**src/rtl/smu_seq_trigger.sv**
```systemverilog
// smu_seq_trigger: M independent sequence-trigger channels watching one
// K-bit observable bus. Each channel walks up to N masked compare stages,
// with per-stage timeout and inversion, producing a pulse or sticky trigger.
module smu_seq_trigger #(
    parameter int unsigned N  = 4,
    parameter int unsigned K  = 8,
    parameter int unsigned M  = 4,
    parameter int unsigned T  = 8,
    localparam int unsigned SW = (N > 1) ? $clog2(N) : 1,
    localparam int unsigned CW = (M > 1) ? $clog2(M) : 1
) (
    input  logic            clk,
    input  logic            rst,
    input  logic [K-1:0]    i,
    input  logic            cfg_stage_we,
    input  logic [CW-1:0]   cfg_ch,
    input  logic [SW-1:0]   cfg_stage,
    input  logic [K-1:0]    cfg_cmp,
    input  logic [K-1:0]    cfg_mask,
    input  logic            cfg_inv,
    input  logic [T-1:0]    cfg_timeout,
    input  logic            cfg_ctrl_we,
    input  logic            cfg_en,
    input  logic [SW-1:0]   cfg_last,
    input  logic            cfg_sticky,
    input  logic [M-1:0]    trig_clr,
    output logic [M-1:0]    trigger,
    output logic [M*SW-1:0] smu_state
);

    // Per-channel, per-stage compare table
    logic [K-1:0] r_cmp  [M][N];
    logic [K-1:0] r_mask [M][N];
    logic         r_inv  [M][N];
    logic [T-1:0] r_to   [M][N];

    // Per-channel control and sequencing state
    logic [M-1:0]  r_en;
    logic [M-1:0]  r_sticky;
    logic [M-1:0]  r_trig;
    logic [SW-1:0] r_last  [M];
    logic [SW-1:0] r_stage [M];
    logic [T-1:0]  r_timer [M];

    // Current-stage match, completion and selected timeout per channel
    logic [M-1:0]  w_match;
    logic [M-1:0]  w_done;
    logic [T-1:0]  w_to_sel [M];

    // Select the current stage entry and evaluate its match; a stage index
    // with no table entry behaves like a reset entry (always matches).
    always_comb begin
        w_match = '1;
        w_done  = '0;
        for (int unsigned c = 0; c < M; c++) begin
            w_to_sel[c] = '0;
            for (int unsigned s = 0; s < N; s++) begin
                if (r_stage[c] == SW'(s)) begin
                    w_match[c]  = ((((i ^ r_cmp[c][s]) & r_mask[c][s]) == '0) ^ r_inv[c][s]);
                    w_to_sel[c] = r_to[c][s];
                end
            end
            w_done[c] = w_match[c] && (r_stage[c] == r_last[c]);
        end
    end

    // Stage table writes; out-of-range channel/stage never matches any entry
    always_ff @(posedge clk or posedge rst) begin
        if (rst) begin
            for (int unsigned c = 0; c < M; c++) begin
                for (int unsigned s = 0; s < N; s++) begin
                    r_cmp[c][s]  <= '0;
                    r_mask[c][s] <= '0;
                    r_inv[c][s]  <= 1'b0;
                    r_to[c][s]   <= '0;
                end
            end
        end else if (cfg_stage_we) begin
            for (int unsigned c = 0; c < M; c++) begin
                for (int unsigned s = 0; s < N; s++) begin
                    if (cfg_ch == CW'(c) && cfg_stage == SW'(s)) begin
                        r_cmp[c][s]  <= cfg_cmp;
                        r_mask[c][s] <= cfg_mask;
                        r_inv[c][s]  <= cfg_inv;
                        r_to[c][s]   <= cfg_timeout;
                    end
                end
            end
        end
    end

    // Channel control writes and sequence advance; a control write to a
    // channel restarts it and takes priority over any match that cycle.
    always_ff @(posedge clk or posedge rst) begin
        if (rst) begin
            r_en     <= '0;
            r_sticky <= '0;
            r_trig   <= '0;
            for (int unsigned c = 0; c < M; c++) begin
                r_last[c]  <= '0;
                r_stage[c] <= '0;
                r_timer[c] <= '0;
            end
        end else begin
            for (int unsigned c = 0; c < M; c++) begin
                if (cfg_ctrl_we && cfg_ch == CW'(c)) begin
                    r_en[c]     <= cfg_en;
                    r_last[c]   <= cfg_last;
                    r_sticky[c] <= cfg_sticky;
                    r_stage[c]  <= '0;
                    r_timer[c]  <= '0;
                    r_trig[c]   <= 1'b0;
                end else if (!r_en[c]) begin
                    r_stage[c] <= '0;
                    r_timer[c] <= '0;
                    r_trig[c]  <= 1'b0;
                end else begin
                    if (w_match[c]) begin
                        r_timer[c] <= '0;
                        r_stage[c] <= w_done[c] ? '0 : r_stage[c] + 1'b1;
                    end else if (r_stage[c] != '0) begin
                        if (w_to_sel[c] != '0 && r_timer[c] == w_to_sel[c] - 1'b1) begin
                            r_stage[c] <= '0;
                            r_timer[c] <= '0;
                        end else begin
                            r_timer[c] <= r_timer[c] + 1'b1;
                        end
                    end
                    // Completion wins over a same-cycle clear in sticky mode
                    r_trig[c] <= w_done[c] | (r_sticky[c] & r_trig[c] & ~trig_clr[c]);
                end
            end
        end
    end

    assign trigger = r_trig;

    // Flatten per-channel stage indices onto the state bus
    for (genvar g = 0; g < M; g++) begin : g_state
        assign smu_state[g*SW +: SW] = r_stage[g];
    end

endmodule

```
**config.mk**
```make
export PLATFORM = asap7
export DESIGN_NAME = smu_seq_trigger
export DESIGN_NICKNAME = d
export VERILOG_FILES = /design/src/rtl/smu_seq_trigger.sv
export SDC_FILE = /design/constraint.sdc
export NUM_CORES = 1
export LEC_CHECK = 0
export ABC_CLOCK_PERIOD_IN_PS = 1270
export BUFFER_PORTS_ARGS = -buffer_cell BUFx3_ASAP7_75t_R
export CORE_MARGIN = 1
export CORE_UTILIZATION = 55
export CORNER = TC
export CTS_CLUSTER_SIZE = 25
export DETAILED_ROUTE_END_ITERATION = 6
export PLACE_DENSITY = 0.76
export REMOVE_ABC_BUFFERS = 1
export SETUP_SLACK_MARGIN = 40.0
export SLEW_MARGIN = 0
export SYNTH_ARGS = -nofsm -noshare
export SYNTH_HDL_FRONTEND = slang
export SYNTH_SLANG_ARGS = --single-unit
```
**constraint.sdc**
```tcl
# times in ps, capacitances in fF
create_clock -name clk -period 1270 [get_ports clk]
set_clock_uncertainty 5 [all_clocks]
set_input_delay 0 -clock clk [delete_from_list [all_inputs] [get_ports clk]]
set_output_delay 0 -clock clk [all_outputs]
set_load 0.5 [all_outputs]
```
**asap7_excerpts/config.mk**
```make
# Some lines of asap7/config.mk
# The design's config.mk overrides what is set with ?=.
export DONT_USE_CELLS          = *x1p*_ASAP7* *xp*_ASAP7*
export DONT_USE_CELLS          += SDF* ICG*
export MIN_ROUTING_LAYER       ?= M2
export MIN_CLK_ROUTING_LAYER   ?= M4
export MAX_ROUTING_LAYER       ?= M7
```
**asap7_excerpts/tech.lef**
```lef
# Some lines of asap7/lef/asap7_tech_1x_201209.lef
LAYER M2
  TYPE ROUTING ;
  DIRECTION HORIZONTAL ;
  WIDTH 0.018 ;
  PITCH 0.045 0.036 ;
END M2
LAYER M3
  TYPE ROUTING ;
  DIRECTION VERTICAL ;
  PITCH 0.036 ;
  WIDTH 0.018 ;
END M3
LAYER M4
  TYPE ROUTING ;
  DIRECTION HORIZONTAL ;
  PITCH 0.048 ;
  WIDTH 0.024 ;
END M4
LAYER M5
  TYPE ROUTING ;
  DIRECTION VERTICAL ;
  PITCH 0.048 ;
  WIDTH 0.024 ;
END M5
LAYER M6
  TYPE ROUTING ;
  DIRECTION HORIZONTAL ;
  PITCH 0.064 ;
  WIDTH 0.032 ;
END M6
LAYER M7
  TYPE ROUTING ;
  DIRECTION VERTICAL ;
  PITCH 0.064 ;
  WIDTH 0.032 ;
  TYPE ROUTING ;
  DIRECTION VERTICAL ;
END M7
# Some lines of asap7/lef/asap7sc7p5t_28_R_1x_220121a.lef
SITE asap7sc7p5t
  CLASS CORE ;
  SIZE 0.054 BY 0.270 ;
END asap7sc7p5t
```
**asap7_excerpts/setRC.tcl**
```tcl
# Some lines of asap7/setRC.tcl
# kohm/um and fF/um, for estimates until the routed wires are extracted.
set_layer_rc -layer M2 -resistance 4.62311E-02 -capacitance 1.84542E-01
set_layer_rc -layer M3 -resistance 3.63251E-02 -capacitance 1.53955E-01
set_layer_rc -layer M4 -resistance 2.03083E-02 -capacitance 1.89434E-01
set_layer_rc -layer M5 -resistance 1.93005E-02 -capacitance 1.71593E-01
set_layer_rc -layer M6 -resistance 1.18619E-02 -capacitance 1.76146E-01
set_layer_rc -layer M7 -resistance 1.25311E-02 -capacitance 1.47030E-01
set_wire_rc -signal -resistance 3.23151E-02 -capacitance 1.73323E-01
set_wire_rc -clock -resistance 5.13971E-02 -capacitance 1.44549E-01
```
**asap7_excerpts/cells.lib**
```liberty
/* Excerpt of the cell library that the flow read, with its values unchanged. Cells: for some kinds
   of gate, the type with the most instances after synthesis of run 1. Some cells of the worst setup
   path after synthesis of run 1 are included. Delay tables are given for some arcs of that path. Of
   an arc's conditions, only those that set its delay on the path are kept. Further tables are
   examples, with their first few index points only. All files have the units and conditions of the
   first. Everything else is left out. */
/* asap7/lib/NLDM/asap7sc7p5t_AO_RVT_TT_nldm_211120.lib.gz */
library (asap7sc7p5t_AO_RVT_TT_nldm_211120) {
  delay_model : table_lookup;
  capacitive_load_unit (1,ff);
  leakage_power_unit : "1pW";
  time_unit : "1ps";
  voltage_unit : "1V";
  nom_temperature : 25;
  nom_voltage : 0.7;
  operating_conditions (PVT_0P7V_25C) {
    process : 1;
    temperature : 25;
    voltage : 0.7;
  }
  lu_table_template (delay_template_7x7_x1) {
    variable_1 : input_net_transition;
    variable_2 : total_output_net_capacitance;
  }
  cell (AO31x2_ASAP7_75t_R) {
    area : 0.23328;
    pin (Y) {
      direction : output;
      function : "(A1 * A2 * A3) + (B)";
      timing () {
        related_pin : "A1";
        timing_sense : positive_unate;
        timing_type : combinational;
        cell_fall (delay_template_7x7_x1) {
          index_1 ("5, 10, 20, 40, 80, 160, 320");
          index_2 ("1.44, 2.88, 5.76, 11.52, 23.04, 46.08, 92.16");
          values ( \
            "18.2272, 21.2563, 26.4675, 36.0968, 54.9154, 92.3644, 167.194", \
            "19.5061, 22.535, 27.7563, 37.3966, 56.2161, 93.6712, 168.501", \
            "21.9419, 24.963, 30.1623, 39.8018, 58.6131, 96.0644, 170.894", \
            "25.7591, 28.8925, 34.2236, 43.9711, 62.8049, 100.269, 175.105", \
            "31.0986, 34.431, 39.9272, 49.7719, 68.78, 106.242, 181.075", \
            "38.4774, 42.1077, 47.89, 57.9418, 76.9599, 114.579, 189.49", \
            "48.5547, 52.6884, 59.0299, 69.5166, 88.6872, 126.274, 201.503" \
          );
        }
      }
    }
    pin (A1) {
      direction : input;
      capacitance : 1.10756;
    }
    pin (A2) {
      direction : input;
      capacitance : 1.03094;
    }
    pin (A3) {
      direction : input;
      capacitance : 1.02065;
    }
    pin (B) {
      direction : input;
      capacitance : 0.911775;
    }
  }
}
/* asap7/lib/NLDM/asap7sc7p5t_OA_RVT_TT_nldm_211120.lib.gz */
library (asap7sc7p5t_OA_RVT_TT_nldm_211120) {
  lu_table_template (delay_template_7x7_x1) {
    variable_1 : input_net_transition;
    variable_2 : total_output_net_capacitance;
  }
  power_lut_template (power_template_7x7_x1) {
    variable_1 : input_transition_time;
    variable_2 : total_output_net_capacitance;
  }
  cell (OA211x2_ASAP7_75t_R) {
    area : 0.11664;
    pin (Y) {
      direction : output;
      function : "(A1 * B * C) + (A2 * B * C)";
      timing () {
        related_pin : "C";
        timing_sense : positive_unate;
        timing_type : combinational;
        when : "(A1 * A2 * B)";
        cell_fall (delay_template_7x7_x1) {
          index_1 ("5, 10, 20, 40, 80, 160, 320");
          index_2 ("1.44, 2.88, 5.76, 11.52, 23.04, 46.08, 92.16");
          values ( \
            "37.0058, 41.0607, 47.5157, 58.1901, 77.7215, 115.512, 190.652", \
            "38.6479, 42.7264, 49.1665, 59.8445, 79.4002, 117.215, 192.336", \
            "42.104, 46.1781, 52.5883, 63.3702, 82.926, 120.724, 195.861", \
            "49.774, 53.8421, 60.2916, 71.0875, 90.6308, 128.458, 203.58", \
            "64.0913, 68.2256, 74.6866, 85.4773, 104.973, 142.811, 217.838", \
            "86.499, 91.0953, 98.195, 109.334, 129.061, 166.855, 241.953", \
            "118.42, 123.889, 131.769, 143.737, 163.894, 201.632, 276.585" \
          );
        }
      }
    }
    pin (A1) {
      direction : input;
      capacitance : 0.488092;
    }
    pin (A2) {
      direction : input;
      capacitance : 0.516908;
    }
    pin (B) {
      direction : input;
      capacitance : 0.393812;
    }
    pin (C) {
      direction : input;
      capacitance : 0.404454;
    }
  }
  cell (OA21x2_ASAP7_75t_R) {
    area : 0.10206;
    leakage_power () {
      value : 177.822;
    }
    pin (Y) {
      direction : output;
      function : "(A1 * B) + (A2 * B)";
      internal_power () {
        related_pin : "B";
        when : "(!A1 * A2)";
        rise_power (power_template_7x7_x1) {
          index_1 ("5, 10, 20");
          index_2 ("1.44, 2.88, 5.76");
          values ( \
            "0.171632, 0.179926, 0.188341", \
            "0.167973, 0.176017, 0.184647", \
            "0.163838, 0.167562, 0.176935" \
          );
        }
      }
    }
    pin (A1) {
      direction : input;
      capacitance : 0.554684;
    }
    pin (A2) {
      direction : input;
      capacitance : 0.584891;
    }
    pin (B) {
      direction : input;
      capacitance : 0.572654;
    }
  }
}
/* asap7/lib/NLDM/asap7sc7p5t_SEQ_RVT_TT_nldm_220123.lib */
library (asap7sc7p5t_SEQ_RVT_TT_nldm_220123) {
  power_lut_template (passive_power_template_7x1) {
    variable_1 : input_transition_time;
  }
  cell (DFFASRHQNx1_ASAP7_75t_R) {
    area : 0.37908;
    leakage_power () {
      value : 288.555;
    }
    pin (QN) {
      direction : output;
      function : "IQN";
    }
    pin (CLK) {
      direction : input;
      capacitance : 0.462899;
      internal_power () {
        when : "(!D * !RESETN * !SETN * !QN)";
        rise_power (passive_power_template_7x1) {
          index_1 ("5, 10, 20");
          values ( \
            "0.267014, 0.264108, 0.259228" \
          );
        }
      }
    }
    pin (D) {
      direction : input;
      capacitance : 0.561679;
    }
    pin (RESETN) {
      direction : input;
      capacitance : 0.73979;
    }
    pin (SETN) {
      direction : input;
      capacitance : 1.07945;
    }
    ff (IQN,IQNN) {
      clear : "!SETN";
      clocked_on : "CLK";
      next_state : "!D";
      preset : "!RESETN";
    }
  }
}
/* asap7/lib/NLDM/asap7sc7p5t_SIMPLE_RVT_TT_nldm_211120.lib.gz */
library (asap7sc7p5t_SIMPLE_RVT_TT_nldm_211120) {
  lu_table_template (delay_template_7x7_x1) {
    variable_1 : input_net_transition;
    variable_2 : total_output_net_capacitance;
  }
  cell (NAND2x1_ASAP7_75t_R) {
    area : 0.08748;
    leakage_power () {
      value : 91.2355;
    }
    pin (Y) {
      direction : output;
      function : "(!A) + (!B)";
    }
    pin (A) {
      direction : input;
      capacitance : 0.990183;
    }
    pin (B) {
      direction : input;
      capacitance : 0.990331;
    }
  }
  cell (OR4x1_ASAP7_75t_R) {
    area : 0.10206;
    pin (Y) {
      direction : output;
      function : "(A) + (B) + (C) + (D)";
      timing () {
        related_pin : "A";
        timing_sense : positive_unate;
        timing_type : combinational;
        cell_fall (delay_template_7x7_x1) {
          index_1 ("5, 10, 20, 40, 80, 160, 320");
          index_2 ("0.72, 1.44, 2.88, 5.76, 11.52, 23.04, 46.08");
          values ( \
            "31.7586, 35.8419, 42.4204, 53.4668, 73.1916, 110.874, 185.607", \
            "32.5444, 36.6141, 43.2247, 54.2586, 73.9771, 111.687, 186.401", \
            "34.8746, 38.9533, 45.5377, 56.5837, 76.3293, 114.017, 188.751", \
            "40.6072, 44.657, 51.1899, 62.2446, 81.9758, 119.677, 194.4", \
            "49.3428, 53.5045, 60.4767, 71.8602, 91.7959, 129.553, 204.302", \
            "62.3564, 66.7744, 73.6248, 84.9738, 105.066, 143.264, 217.928", \
            "81.5583, 86.2878, 93.4991, 105.023, 125.225, 163.369, 238.772" \
          );
        }
      }
    }
    pin (A) {
      direction : input;
      capacitance : 0.596175;
    }
    pin (B) {
      direction : input;
      capacitance : 0.551855;
    }
    pin (C) {
      direction : input;
      capacitance : 0.547777;
    }
    pin (D) {
      direction : input;
      capacitance : 0.567232;
    }
  }
  cell (XOR2x2_ASAP7_75t_R) {
    area : 0.16038;
    leakage_power () {
      value : 239.295;
    }
    pin (Y) {
      direction : output;
      function : "(A * !B) + (!A * B)";
    }
    pin (A) {
      direction : input;
      capacitance : 0.920837;
    }
    pin (B) {
      direction : input;
      capacitance : 0.972031;
    }
  }
}
```
### Cells and area after synthesis of run 1, for the excerpt's cell types

Cells by type
* DFFASRHQNx1: number 460, area of all instances 174.377 sq um
* NAND2x1: number 452, area of all instances 39.541 sq um
* OA21x2: number 432, area of all instances 44.090 sq um
* XOR2x2: number 137, area of all instances 21.972 sq um
* OA211x2: number 45, area of all instances 5.249 sq um
* OR4x1: number 27, area of all instances 2.756 sq um
* AO31x2: number 1, area of all instances 0.233 sq um
* types not in the excerpt (33): number 754, area of all instances 75.174 sq um
* all cells: number 2308, area of all instances 363.392 sq um

### Slew, load and delay along the worst setup path after synthesis of run 1

No wires, ideal clock.

* path type: flip-flop to flip-flop
* clock arrival at the launching flip-flop: 0.0 ps

Arcs
* DFFASRHQNx1: timing arc CLK to QN, edges rise to rise, slew at the input 0.0 ps, fanout 5, load capacitance 4.13 fF, cell delay 69.4 ps
* BUFx3: timing arc A to Y, edges rise to rise, slew at the input 49.7 ps, fanout 10, load capacitance 7.05 fF, cell delay 35.9 ps
* NAND2x1: timing arc A to Y, edges rise to fall, slew at the input 25.6 ps, fanout 1, load capacitance 0.39 fF, cell delay 10.1 ps
* OA211x2: timing arc B to Y, edges fall to fall, slew at the input 11.4 ps, fanout 2, load capacitance 1.10 fF, cell delay 36.3 ps
* OR4x1: timing arc A to Y, edges fall to fall, slew at the input 14.4 ps, fanout 6, load capacitance 3.92 fF, cell delay 48.2 ps
* OR5x1: timing arc B to Y, edges fall to fall, slew at the input 35.3 ps, fanout 4, load capacitance 2.54 fF, cell delay 56.9 ps
* OA211x2: timing arc C to Y, edges fall to fall, slew at the input 29.3 ps, fanout 1, load capacitance 0.57 fF, cell delay 43.2 ps
* AO21x1: timing arc B to Y, edges fall to fall, slew at the input 12.6 ps, fanout 1, load capacitance 0.57 fF, cell delay 22.1 ps
* AO21x1: timing arc A2 to Y, edges fall to fall, slew at the input 9.6 ps, fanout 3, load capacitance 2.61 fF, cell delay 27.4 ps
* AO31x2: timing arc A1 to Y, edges fall to fall, slew at the input 21.9 ps, fanout 7, load capacitance 7.01 fF, cell delay 32.7 ps
* NOR2x1: timing arc A to Y, edges fall to rise, slew at the input 27.4 ps, fanout 1, load capacitance 0.56 fF, cell delay 13.9 ps

* arrival time: 396.1 ps
* required time: 1243.7 ps
* slack: 847.6 ps

==> results of run 1 <==
cell type report:
| class | instances | area, µm² | area share [%] |
|---|---|---|---|
| sequential | 460 | 174 | 42.4 |
| clock inverter | 10 | 1.28 | 0.312 |
| clock buffer | 37 | 9.77 | 2.38 |
| multi-input combinational | 1596 | 173 | 42.0 |
| timing repair buffer | 280 | 22.0 | 5.36 |
| inverter | 91 | 4.07 | 0.989 |
| tap | 236 | 6.88 | 1.67 |
| tie | 460 | 20.1 | 4.89 |
flip-flops by register name, summed over array words and instances (netlist names), 8 cells and up:
name,flops
r_inv,16
r_mask,128
r_cmp,128
r_last,8
r_to,128
smu_state,8
r_timer,32
where the power goes:
part           switching, µW  internal (µW)
clock                    155            166
sequential              82.6            506
combinational            258            326
total                    496            998
logic make-up (layout without fill, tap and decap cells):
kind of cell / after synthesis / in the layout / synth area share [%]
xor gates and xnor gates: 194 / 194 / 8.57
buffers and inverters: 251 / 418 / 4.49
AOI/OAI and AO/OA: 722 / 722 / 22.1
and+or+nand+nor: 680 / 680 / 16.8
DFF: 460 / 460 / 48.0
other: 1 / 460 / 0.0120
worst max path at each step:
| stage | from | end | slack [ps] | cells after the start |
|---|---|---|---|---|
| floorplan | rst | r_cmp[0]$_DFFE_PP0P_ | -18 | 1 |
| global placement | smu_state[1]$_DFFE_PP0P_ | r_timer[29]$_DFFE_PP0P_ | 649 | 9 |
| detailed placement | smu_state[1]$_DFFE_PP0P_ | r_timer[31]$_DFFE_PP0P_ | 632 | 9 |
| CTS | smu_state[1]$_DFFE_PP0P_ | r_timer[31]$_DFFE_PP0P_ | 633 | 9 |
| global route | smu_state[1]$_DFFE_PP0P_ | r_timer[31]$_DFFE_PP0P_ | 606 | 9 |
| finish | smu_state[1]$_DFFE_PP0P_ | r_timer[25]$_DFFE_PP0P_ | 628 | 9 |
worst max-delay path: stages, from the launching register on:
cell and delay [ps]:
DFFASRHQNx1 119, INVx1 160, AOI211x1 67, OR4x1 64, OR5x1 51, XNOR2x2 30
AND5x1 38, NOR3x1 25, AO21x1 43, AND2x2 30
repair_timing:
item	in CTS	in global routing
endpoints found under the hold margin	511	0
setup buffers	0	0
hold buffers	196	0
per-stage QoR:
step	utilization, %	power (µW)	instance area [µm²]	setup WS (ps)
2_1_floorplan	-	1090	371	-18.2
3_3_place_gp	59.3	1150	386	649
3_5_place_dp	59.3	1160	386	632
4_1_cts	63.2	1490	411	633
5_1_grt	63.2	1540	411	606
6_report	63.2	1490	411	628
routing by layer:
metal	global-route usage, %	wire length, µm	vias up
M7	0	0	-
M6	0	0	0
M5	1.34	115	0
M4	1.78	871	75
M3	25.1	3900	1593
M2	29.1	2650	13886
M1	-	-	8528
placed cells by master, fill, tap and decap left out, types with 26 or more instances in the layout:
cell | synthesis | routed
NOR2x1 | 48 | 48
OA211x2 | 45 | 45
DFFASRHQNx1 | 460 | 460
XOR2x2 | 137 | 137
OA22x2 | 34 | 34
NAND2x1 | 452 | 452
OR4x1 | 27 | 27
OAI21x1 | 26 | 26
TIEHIx1 | 1 | 460
OA21x2 | 432 | 432
BUFx3 | 21 | 80
XNOR2x2 | 55 | 55
BUFx2 | 136 | 197
AO21x1 | 83 | 83
OAI22x1 | 36 | 36
AND2x2 | 41 | 41
INVx1 | 88 | 87
==> impl_metrics.py, run 1 <==
metrics = {
    "outcome": {
        "status": "complete, no violations",
    },
    "placed_design": {
        "gp_congestion": 0.565,
        "placed_cells": 2927,
        "port_buffers": 60,
        "hpwl_um": 4600,
    },
    "synth": {
        "synth_top_area_share_pct": 48.0,
        "synthFlopType": "DFFASRHQNx1",
        "synth_top_area_cell": "DFFASRHQNx1",
        "synth_cells": 2308,
        "avgSynthCellArea_um2": 0.157,
        "yosys_warnings": 1,
        "synthArstFlopShare_pct": 100,
        "seq_area_frac_synth_pct": 48.0,
        "ys_ff_latch": 460,
        "yosysMostFrequentCell": "DFFASRHQNx1",
        "synth.top_cells.by_count": "460 x DFFASRHQNx1, 452 x NAND2x1, 432 x OA21x2",
        "synth_area_um2": 363,
        "yosys-top-cells-area": "DFFASRHQNx1 48%, OA21x2 12%, NAND2x1 11%, XOR2x2 6.0%, BUFx2 2.7%",
        "yosysUniqueCellTypes": 40,
    },
    "power_and_ir_drop": {
        "p_leak_uw": 0.276,
        "peakVddDrop_uv": 1600,
        "p_per_area_mw_per_mm2": 3630,
    },
    "hold_path": {
        "hold_path_depth": 5,
        "min-delay-start": "cfg_cmp[4]",
        "hold_path_end": "r_cmp[100]$_DFFE_PP0P_",
        "hp-class": "in2reg",
    },
    "critical_path": {
        "rrSetupSlack_ps": 628,
        "r2r-end": "r_timer[25]$_DFFE_PP0P_",
        "required_ps": 1362,
        "crit_path_end_kind": "flop",
        "cp.arrival_ps": 734,
        "rr_startpoint": "smu_state[1]$_DFFE_PP0P_",
        "rr_worst_depth": 9,
        "crit_path_start_kind": "flop",
        "crit_type": "reg2reg",
        "cp_max_fo": 30,
    },
    "global_route": {
        "grt_first_pass_wirelength_um": 11800,
        "grt_pass1_vias": 21657,
        "gr-total-overflow": 0,
        "grt_max_degree": 107,
        "grt_use_total_pct": 11.7,
    },
    "floorplan": {
        "core-area_um2": 651,
        "fp.dieW_um": 27.7,
        "dieArea_um2": 768,
        "io_pins": 61,
        "die_y_um": 27.7,
        "start_util_pct": 55.8,
        "rows": 94,
    },
    "finish": {
        "syn_to_final_growth_pct": 13.1,
        "num_antenna_cells": 0,
        "fin_nets": 2964,
        "drive_above_1_share_pct": 38.0,
        "fill_cells": 3171,
        "finalNonFillerCells": 3170,
    },
    "timing": {
        "maxClockFrequency_mhz": 1560,
        "setup_viol_count_final": 0,
        "fin_tns_setup_ps": 0,
        "rsz0062_at_grt": "no",
        "hold_viol": 0,
        "final.min_clock_period_ps": 642,
        "drv_slew": 0,
        "maxSlewHeadroom_pct": 14.7,
        "period_share_pct": 50.5,
        "tightest_slew_ps": 273,
        "holdWs_ps": 0.00250,
    },
    "route": {
        "wl_um": 7530,
        "drc": 0,
        "wl_per_cell_um": 2.38,
        "dr.pass1.iters": 4,
        "ant_nets": 0,
        "vias": 24082,
        "drt_iter0_markers": 614,
        "viasPerCell": 7.60,
    },
    "clocking": {
        "cts_buffer_depth": 3,
        "cts_tree": "built",
        "worstSkewPairLatency_ps": 104,
        "cts_made_buffers": 26,
        "clock-sinks": 460,
        "htreeDepth": 1,
        "cts_root_buf": "BUFx8",
        "clk_pin_slew_ps": 21,
    },
    "job": {
        "maxCapViolCount": 0,
    },
}
Note: power is estimated with default switching activity, not from simulation.
==> inputs of run 2 (changes only) <==
ABC_CLOCK_PERIOD_IN_PS = 580   (was 1270)
clock period = 580 ps   (was 1270 ps; I/O delays follow)
==> run 2 against run 1 <==
First-iteration DRC count rose by 30%; total power is 120% higher; cell count up 0.38%; sequential cell count stayed put; sequential power is 120% higher; critical path type unchanged; sequential share of layout area fell by 0.099 points; combinational power increased by 120%; die area did not move; clock power grew 110%; clock-buffer cell count up 4; register-to-register slack got worse by 530 ps; design area rose by 0.23%.
==> impl_metrics.py, run 2 (same netlist as run 1, synthesis figures left out) <==
metrics = {
    "outcome": {
        "status": "complete, no violations",
    },
    "finish": {
        "fill_cells": 3174,
        "finalNonFillerCells": 3182,
        "syn_to_final_growth_pct": 13.4,
        "top_regs": "r_cmp x128, r_mask x128, r_to x128",
        "fin_nets": 2976,
        "design_area_um2": 412,
        "sequential_cell_area_um2": 174,
        "fin_util_pct": 63.3,
        "num_antenna_cells": 0,
        "final_cell_mix": "460 x DFFASRHQNx1, 460 x TIEHIx1, 452 x NAND2x1, 432 x OA21x2, 208 x BUFx2",
        "drive_above_1_share_pct": 38.3,
        "multi_input_area_um2": 173,
    },
    "floorplan": {
        "rows": 94,
        "dieArea_um2": 768,
        "io_pins": 61,
        "start_util_pct": 55.8,
        "fp.dieW_um": 27.7,
        "core-area_um2": 651,
        "die_y_um": 27.7,
    },
    "clocking": {
        "cts_buffer_depth": 3,
        "cts_made_buffers": 26,
        "clock-sinks": 460,
        "cts_root_buf": "BUFx8",
        "post-cts-setup-buffers": 0,
        "worstSkewPairLatency_ps": 102,
        "htreeDepth": 1,
        "clk_pin_slew_ps": 21,
        "ctsResizeCount": 0,
        "hold_buffers": 199,
        "cts_tree": "built",
    },
    "critical_path": {
        "crit_type": "reg2reg",
        "cp_max_fo": 14,
        "cp.arrival_ps": 564,
        "rrSetupSlack_ps": 94,
        "rr_startpoint": "smu_state[2]$_DFFE_PP0P_",
        "crit_path_end_kind": "flop",
        "required_ps": 658,
        "crit_path_start_kind": "flop",
        "rr_worst_depth": 10,
        "r2r-end": "r_timer[18]$_DFFE_PP0P_",
    },
    "placed_design": {
        "hpwl_um": 4730,
        "port_buffers": 60,
        "gp_congestion": 0.580,
        "placed_cells": 2935,
        "dpl_cell_area_um2": 386,
    },
    "timing": {
        "hold_viol": 0,
        "period_share_pct": 83.9,
        "tightest_slew_ps": 261,
        "setup_viol_count_final": 0,
        "final.min_clock_period_ps": 486,
        "drv_slew": 0,
        "rsz0062_at_grt": "no",
        "maxClockFrequency_mhz": 2060,
        "maxSlewHeadroom_pct": 18.3,
        "fin_tns_setup_ps": 0,
    },
    "global_route": {
        "grt_use_total_pct": 11.8,
        "grt_pass1_vias": 21600,
        "grt_max_degree": 89,
        "grt_first_pass_wirelength_um": 11900,
        "gr-total-overflow": 0,
    },
    "power_and_ir_drop": {
        "p_per_area_mw_per_mm2": 7910,
        "peakVddDrop_uv": 3430,
        "finalPower_uw": 3260,
        "p_leak_uw": 0.277,
    },
    "route": {
        "wl_per_cell_um": 2.41,
        "drc": 0,
        "ant_nets": 0,
        "wl_um": 7660,
        "dr.pass1.iters": 4,
        "viasPerCell": 7.59,
        "drt_iter0_markers": 798,
        "vias": 24145,
    },
    "hold_path": {
        "min-delay-start": "cfg_ch[0]",
        "hold_path_depth": 5,
        "hp-class": "in2reg",
        "hold_path_end": "r_to[0]$_DFFE_PP0P_",
    },
    "job": {
        "maxCapViolCount": 0,
    },
}
[run 2: metal layers]
metal	up-vias	GRT usage, %	wire, µm	share of wire (%)
M1	8552	-	-	-
M2	13971	29.7	2690	35
M3	1531	25.2	3980	52
M4	91	1.69	866	11
M5	0	1.33	122	1.6
M6	0	0	0	0
M7	-	0	0	0
[run 2: power by group]
group | switching [µW] | internal [µW]
Combinational | 578 | 720
Sequential | 168 | 1110
Clock | 334 | 353
Total | 1080 | 2180
[run 2: area by class of cell]
cell class | count | area share [%]
Clock buffer | 41 | 2.36
Clock inverter | 6 | 0.322
Inverter | 91 | 0.987
Multi-Input combinational cell | 1596 | 41.9
Sequential cell | 460 | 42.3
Tap cell | 236 | 1.67
Tie cell | 460 | 4.88
Timing Repair Buffer | 292 | 5.58
[run 2: worst max-delay path by stage]
stage | start | end | slack, ps | cells past startpoint
6_report | smu_state[2]$_DFFE_PP0P_ | r_timer[18]$_DFFE_PP0P_ | 94 | 10
5_1_grt | smu_state[2]$_DFFE_PP0P_ | r_timer[18]$_DFFE_PP0P_ | 81 | 10
4_1_cts | smu_state[2]$_DFFE_PP0P_ | r_timer[17]$_DFFE_PP0P_ | 98 | 10
3_5_place_dp | smu_state[2]$_DFFE_PP0P_ | r_timer[17]$_DFFE_PP0P_ | 96 | 10
3_3_place_gp | smu_state[2]$_DFFE_PP0P_ | r_timer[20]$_DFFE_PP0P_ | 106 | 10
2_1_floorplan | rst | r_cmp[0]$_DFFE_PP0P_ | -708 | 1
[run 2: through the flow]
stage	setup WS [ps]	hold WS, ps
CTS	97.9	0.153
detailed placement	95.8	19.3
finish	93.5	5.73
global route	81.4	2.01
global placement	106	19.6
floorplan	-708	0.867
[run 2: worst max-delay path, cell delays in order (launching register included)]
cell and delay, ps:
DFFASRHQNx1 55, BUFx3 32, INVx1 45, OA211x2 64
OR4x1 56, OR5x1 60, OA211x2 45, AO21x1 22
AO21x1 28, AO31x2 34, NOR2x1 17
==> inputs of run 3 (changes only) <==
ABC_CLOCK_PERIOD_IN_PS = 490   (was 580)
PLACE_DENSITY = 0.74   (was 0.76)
clock period = 490 ps   (was 580 ps; I/O delays follow)
==> run 3 against run 2 <==
Clock power rose by 27%; sequential cell count is the same; first-iteration DRC count decreased by 5.3%; largest cell class unchanged.
==> impl_metrics.py, run 3 (same netlist as run 1, synthesis figures left out) <==
metrics = {
    "critical_path": {
        "rr_startpoint": "smu_state[5]$_DFFE_PP0P_",
        "critical-path-slowest-cell": "DFFASRHQNx1",
        "cpMostUsedCell": "OA211x2",
        "required_ps": 583,
        "worst-path-buf-inv": 2,
        "cp_top_family": "simple AND/OR/NAND/NOR gates",
        "crit_chain": "BUFx10 > BUFx3 > NAND2x1 > OA211x2 > OR4x1 > OR5x1 > XOR2x2 > AOI21x1 > OR4x2 > OA211x2 > OR2x2",
        "crit_type": "reg2reg",
        "crit_start": "smu_state[5]$_DFFE_PP0P_",
        "cp.arrival_ps": 535,
        "cp.depth": 11,
        "r2r-end": "r_timer[9]$_DFFE_PP0P_",
        "rr_worst_depth": 11,
        "rrSetupSlack_ps": 48,
        "crit_end": "r_timer[9]$_DFFE_PP0P_",
        "crit_path_end_kind": "flop",
        "cp_max_fo": 12,
        "crit_path_start_kind": "flop",
        "slowest_delay_ps": 68,
    },
    "timing": {
        "hold_viol": 0,
        "final.min_clock_period_ps": 442,
        "period_share_pct": 90.2,
        "drv_slew": 0,
        "setup_viol_count_final": 0,
        "setup_slack_ps": 47.8,
        "maxSlewHeadroom_pct": 29.4,
        "tightest_slew_ps": 226,
        "maxClockFrequency_mhz": 2260,
        "fin_tns_setup_ps": 0,
        "holdWs_ps": 1.14,
        "rsz0062_at_grt": "yes",
    },
    "route": {
        "dr.pass1.iters": 6,
        "vias": 24332,
        "drt_iter0_markers": 756,
        "viasPerCell": 7.57,
        "drc": 0,
        "wl_um": 7700,
        "wl_per_cell_um": 2.40,
        "ant_nets": 0,
    },
    "finish": {
        "fin_nets": 3005,
        "multi_input_area_um2": 173,
        "fin_util_pct": 64.1,
        "final_cell_mix": "460 x DFFASRHQNx1, 460 x TIEHIx1, 452 x NAND2x1, 432 x OA21x2, 209 x BUFx2",
        "fill_cells": 3170,
        "top_regs": "r_cmp x128, r_mask x128, r_to x128",
        "sequential_cell_area_um2": 174,
        "syn_to_final_growth_pct": 14.8,
        "num_antenna_cells": 0,
        "drive_above_1_share_pct": 39.0,
    },
    "power_and_ir_drop": {
        "finalPower_uw": 3950,
        "p_per_area_mw_per_mm2": 9470,
        "peakVddDrop_uv": 4660,
        "p_leak_uw": 0.287,
    },
    "floorplan": {
        "core-area_um2": 651,
        "start_util_pct": 55.8,
        "die_y_um": 27.7,
        "rows": 94,
        "io_pins": 61,
        "dieArea_um2": 768,
        "fp.dieW_um": 27.7,
    },
    "global_route": {
        "grt_first_pass_wirelength_um": 11900,
        "grt_use_total_pct": 11.9,
        "grt_pass1_vias": 21493,
        "gr-total-overflow": 0,
        "grt_max_degree": 101,
    },
    "clocking": {
        "cts_buffer_depth": 3,
        "worstSkewPairLatency_ps": 104,
        "cts_tree": "built",
        "cts_made_buffers": 27,
        "cts_root_buf": "BUFx8",
        "clk_pin_slew_ps": 17,
        "clock-sinks": 460,
        "htreeDepth": 1,
    },
    "hold_path": {
        "hp-class": "in2async",
    },
    "placed_design": {
        "gp_congestion": 0.581,
        "hpwl_um": 4780,
        "port_buffers": 60,
        "place_ws_ps": 38.8,
    },
    "outcome": {
        "status": "complete, no violations",
    },
    "job": {
        "maxCapViolCount": 0,
    },
}
==> run 3: cell types whose count changed in the layout (fill, tap and decap cells not counted), moves of 2 or more <==
cell,change
BUFx6f,+12
BUFx4f,+3
BUFx10,+6
INVx3,+3
BUFx3,+4
INVx2,+2
BUFx24,+2
INVx1,-2
==> run 3: how the worst min path moves through the flow <==
stage	endpoint	slack, ps	depth (start not counted)
floorplan	r_to[100]$_DFFE_PP0P_	0.9	2
global placement	trigger[3]$_DFF_PP0_	23	3
detailed placement	trigger[3]$_DFF_PP0_	24	3
CTS	r_mask[0]$_DFFE_PP0P_	0.3	5
global route	r_mask[66]$_DFFE_PP0P_	0.04	7
finish	r_mask[66]$_DFFE_PP0P_	1	7
==> run 3: layout make-up <==
class	count	area share (%)
repair buffers	320	6.48
clock buffers	41	2.50
flip-flops and latches	460	41.8
tie cells	460	4.82
multi-input cells	1596	41.4
clock inverters	9	0.353
well taps	236	1.65
inverters	91	0.982
==> run 3: repair_timing <==
action	CTS	global route
hold buffers	205	1
endpoints found under the hold margin	522	1
endpoints found under the setup margin	0	20
setup buffers	0	9
==> run 3: worst min-delay path: stages <==
cell	delay, ps
BUFx2	15
BUFx2	17
BUFx2	17
BUFx3	16
BUFx2	19
INVx4	17
BUFx24	36
==> run 3: power by group <==
group	switching (µW)	total, µW	internal, µW
sequential	192	1500	1310
combinational	703	1580	874
clock	413	871	458
==> run 3: per-layer routing <==
| metal | track usage (%) | vias to the layer above | wire length (µm) |
|---|---|---|---|
| M1 | - | 8611 | - |
| M2 | 31.0 | 13975 | 2830 |
| M3 | 24.5 | 1641 | 3860 |
| M4 | 1.54 | 105 | 863 |
| M5 | 1.51 | 0 | 150 |
| M6 | 0 | 0 | 0 |
| M7 | 0 | - | 0 |
==> run 3: metrics by stage <==
stage | cell area [µm²] | std cells
finish | 417 | 3213
global route | 417 | 3213
CTS | 416 | 3202
detailed placement | 389 | 2947
global placement | 389 | 2947
floorplan | 371 | 2607
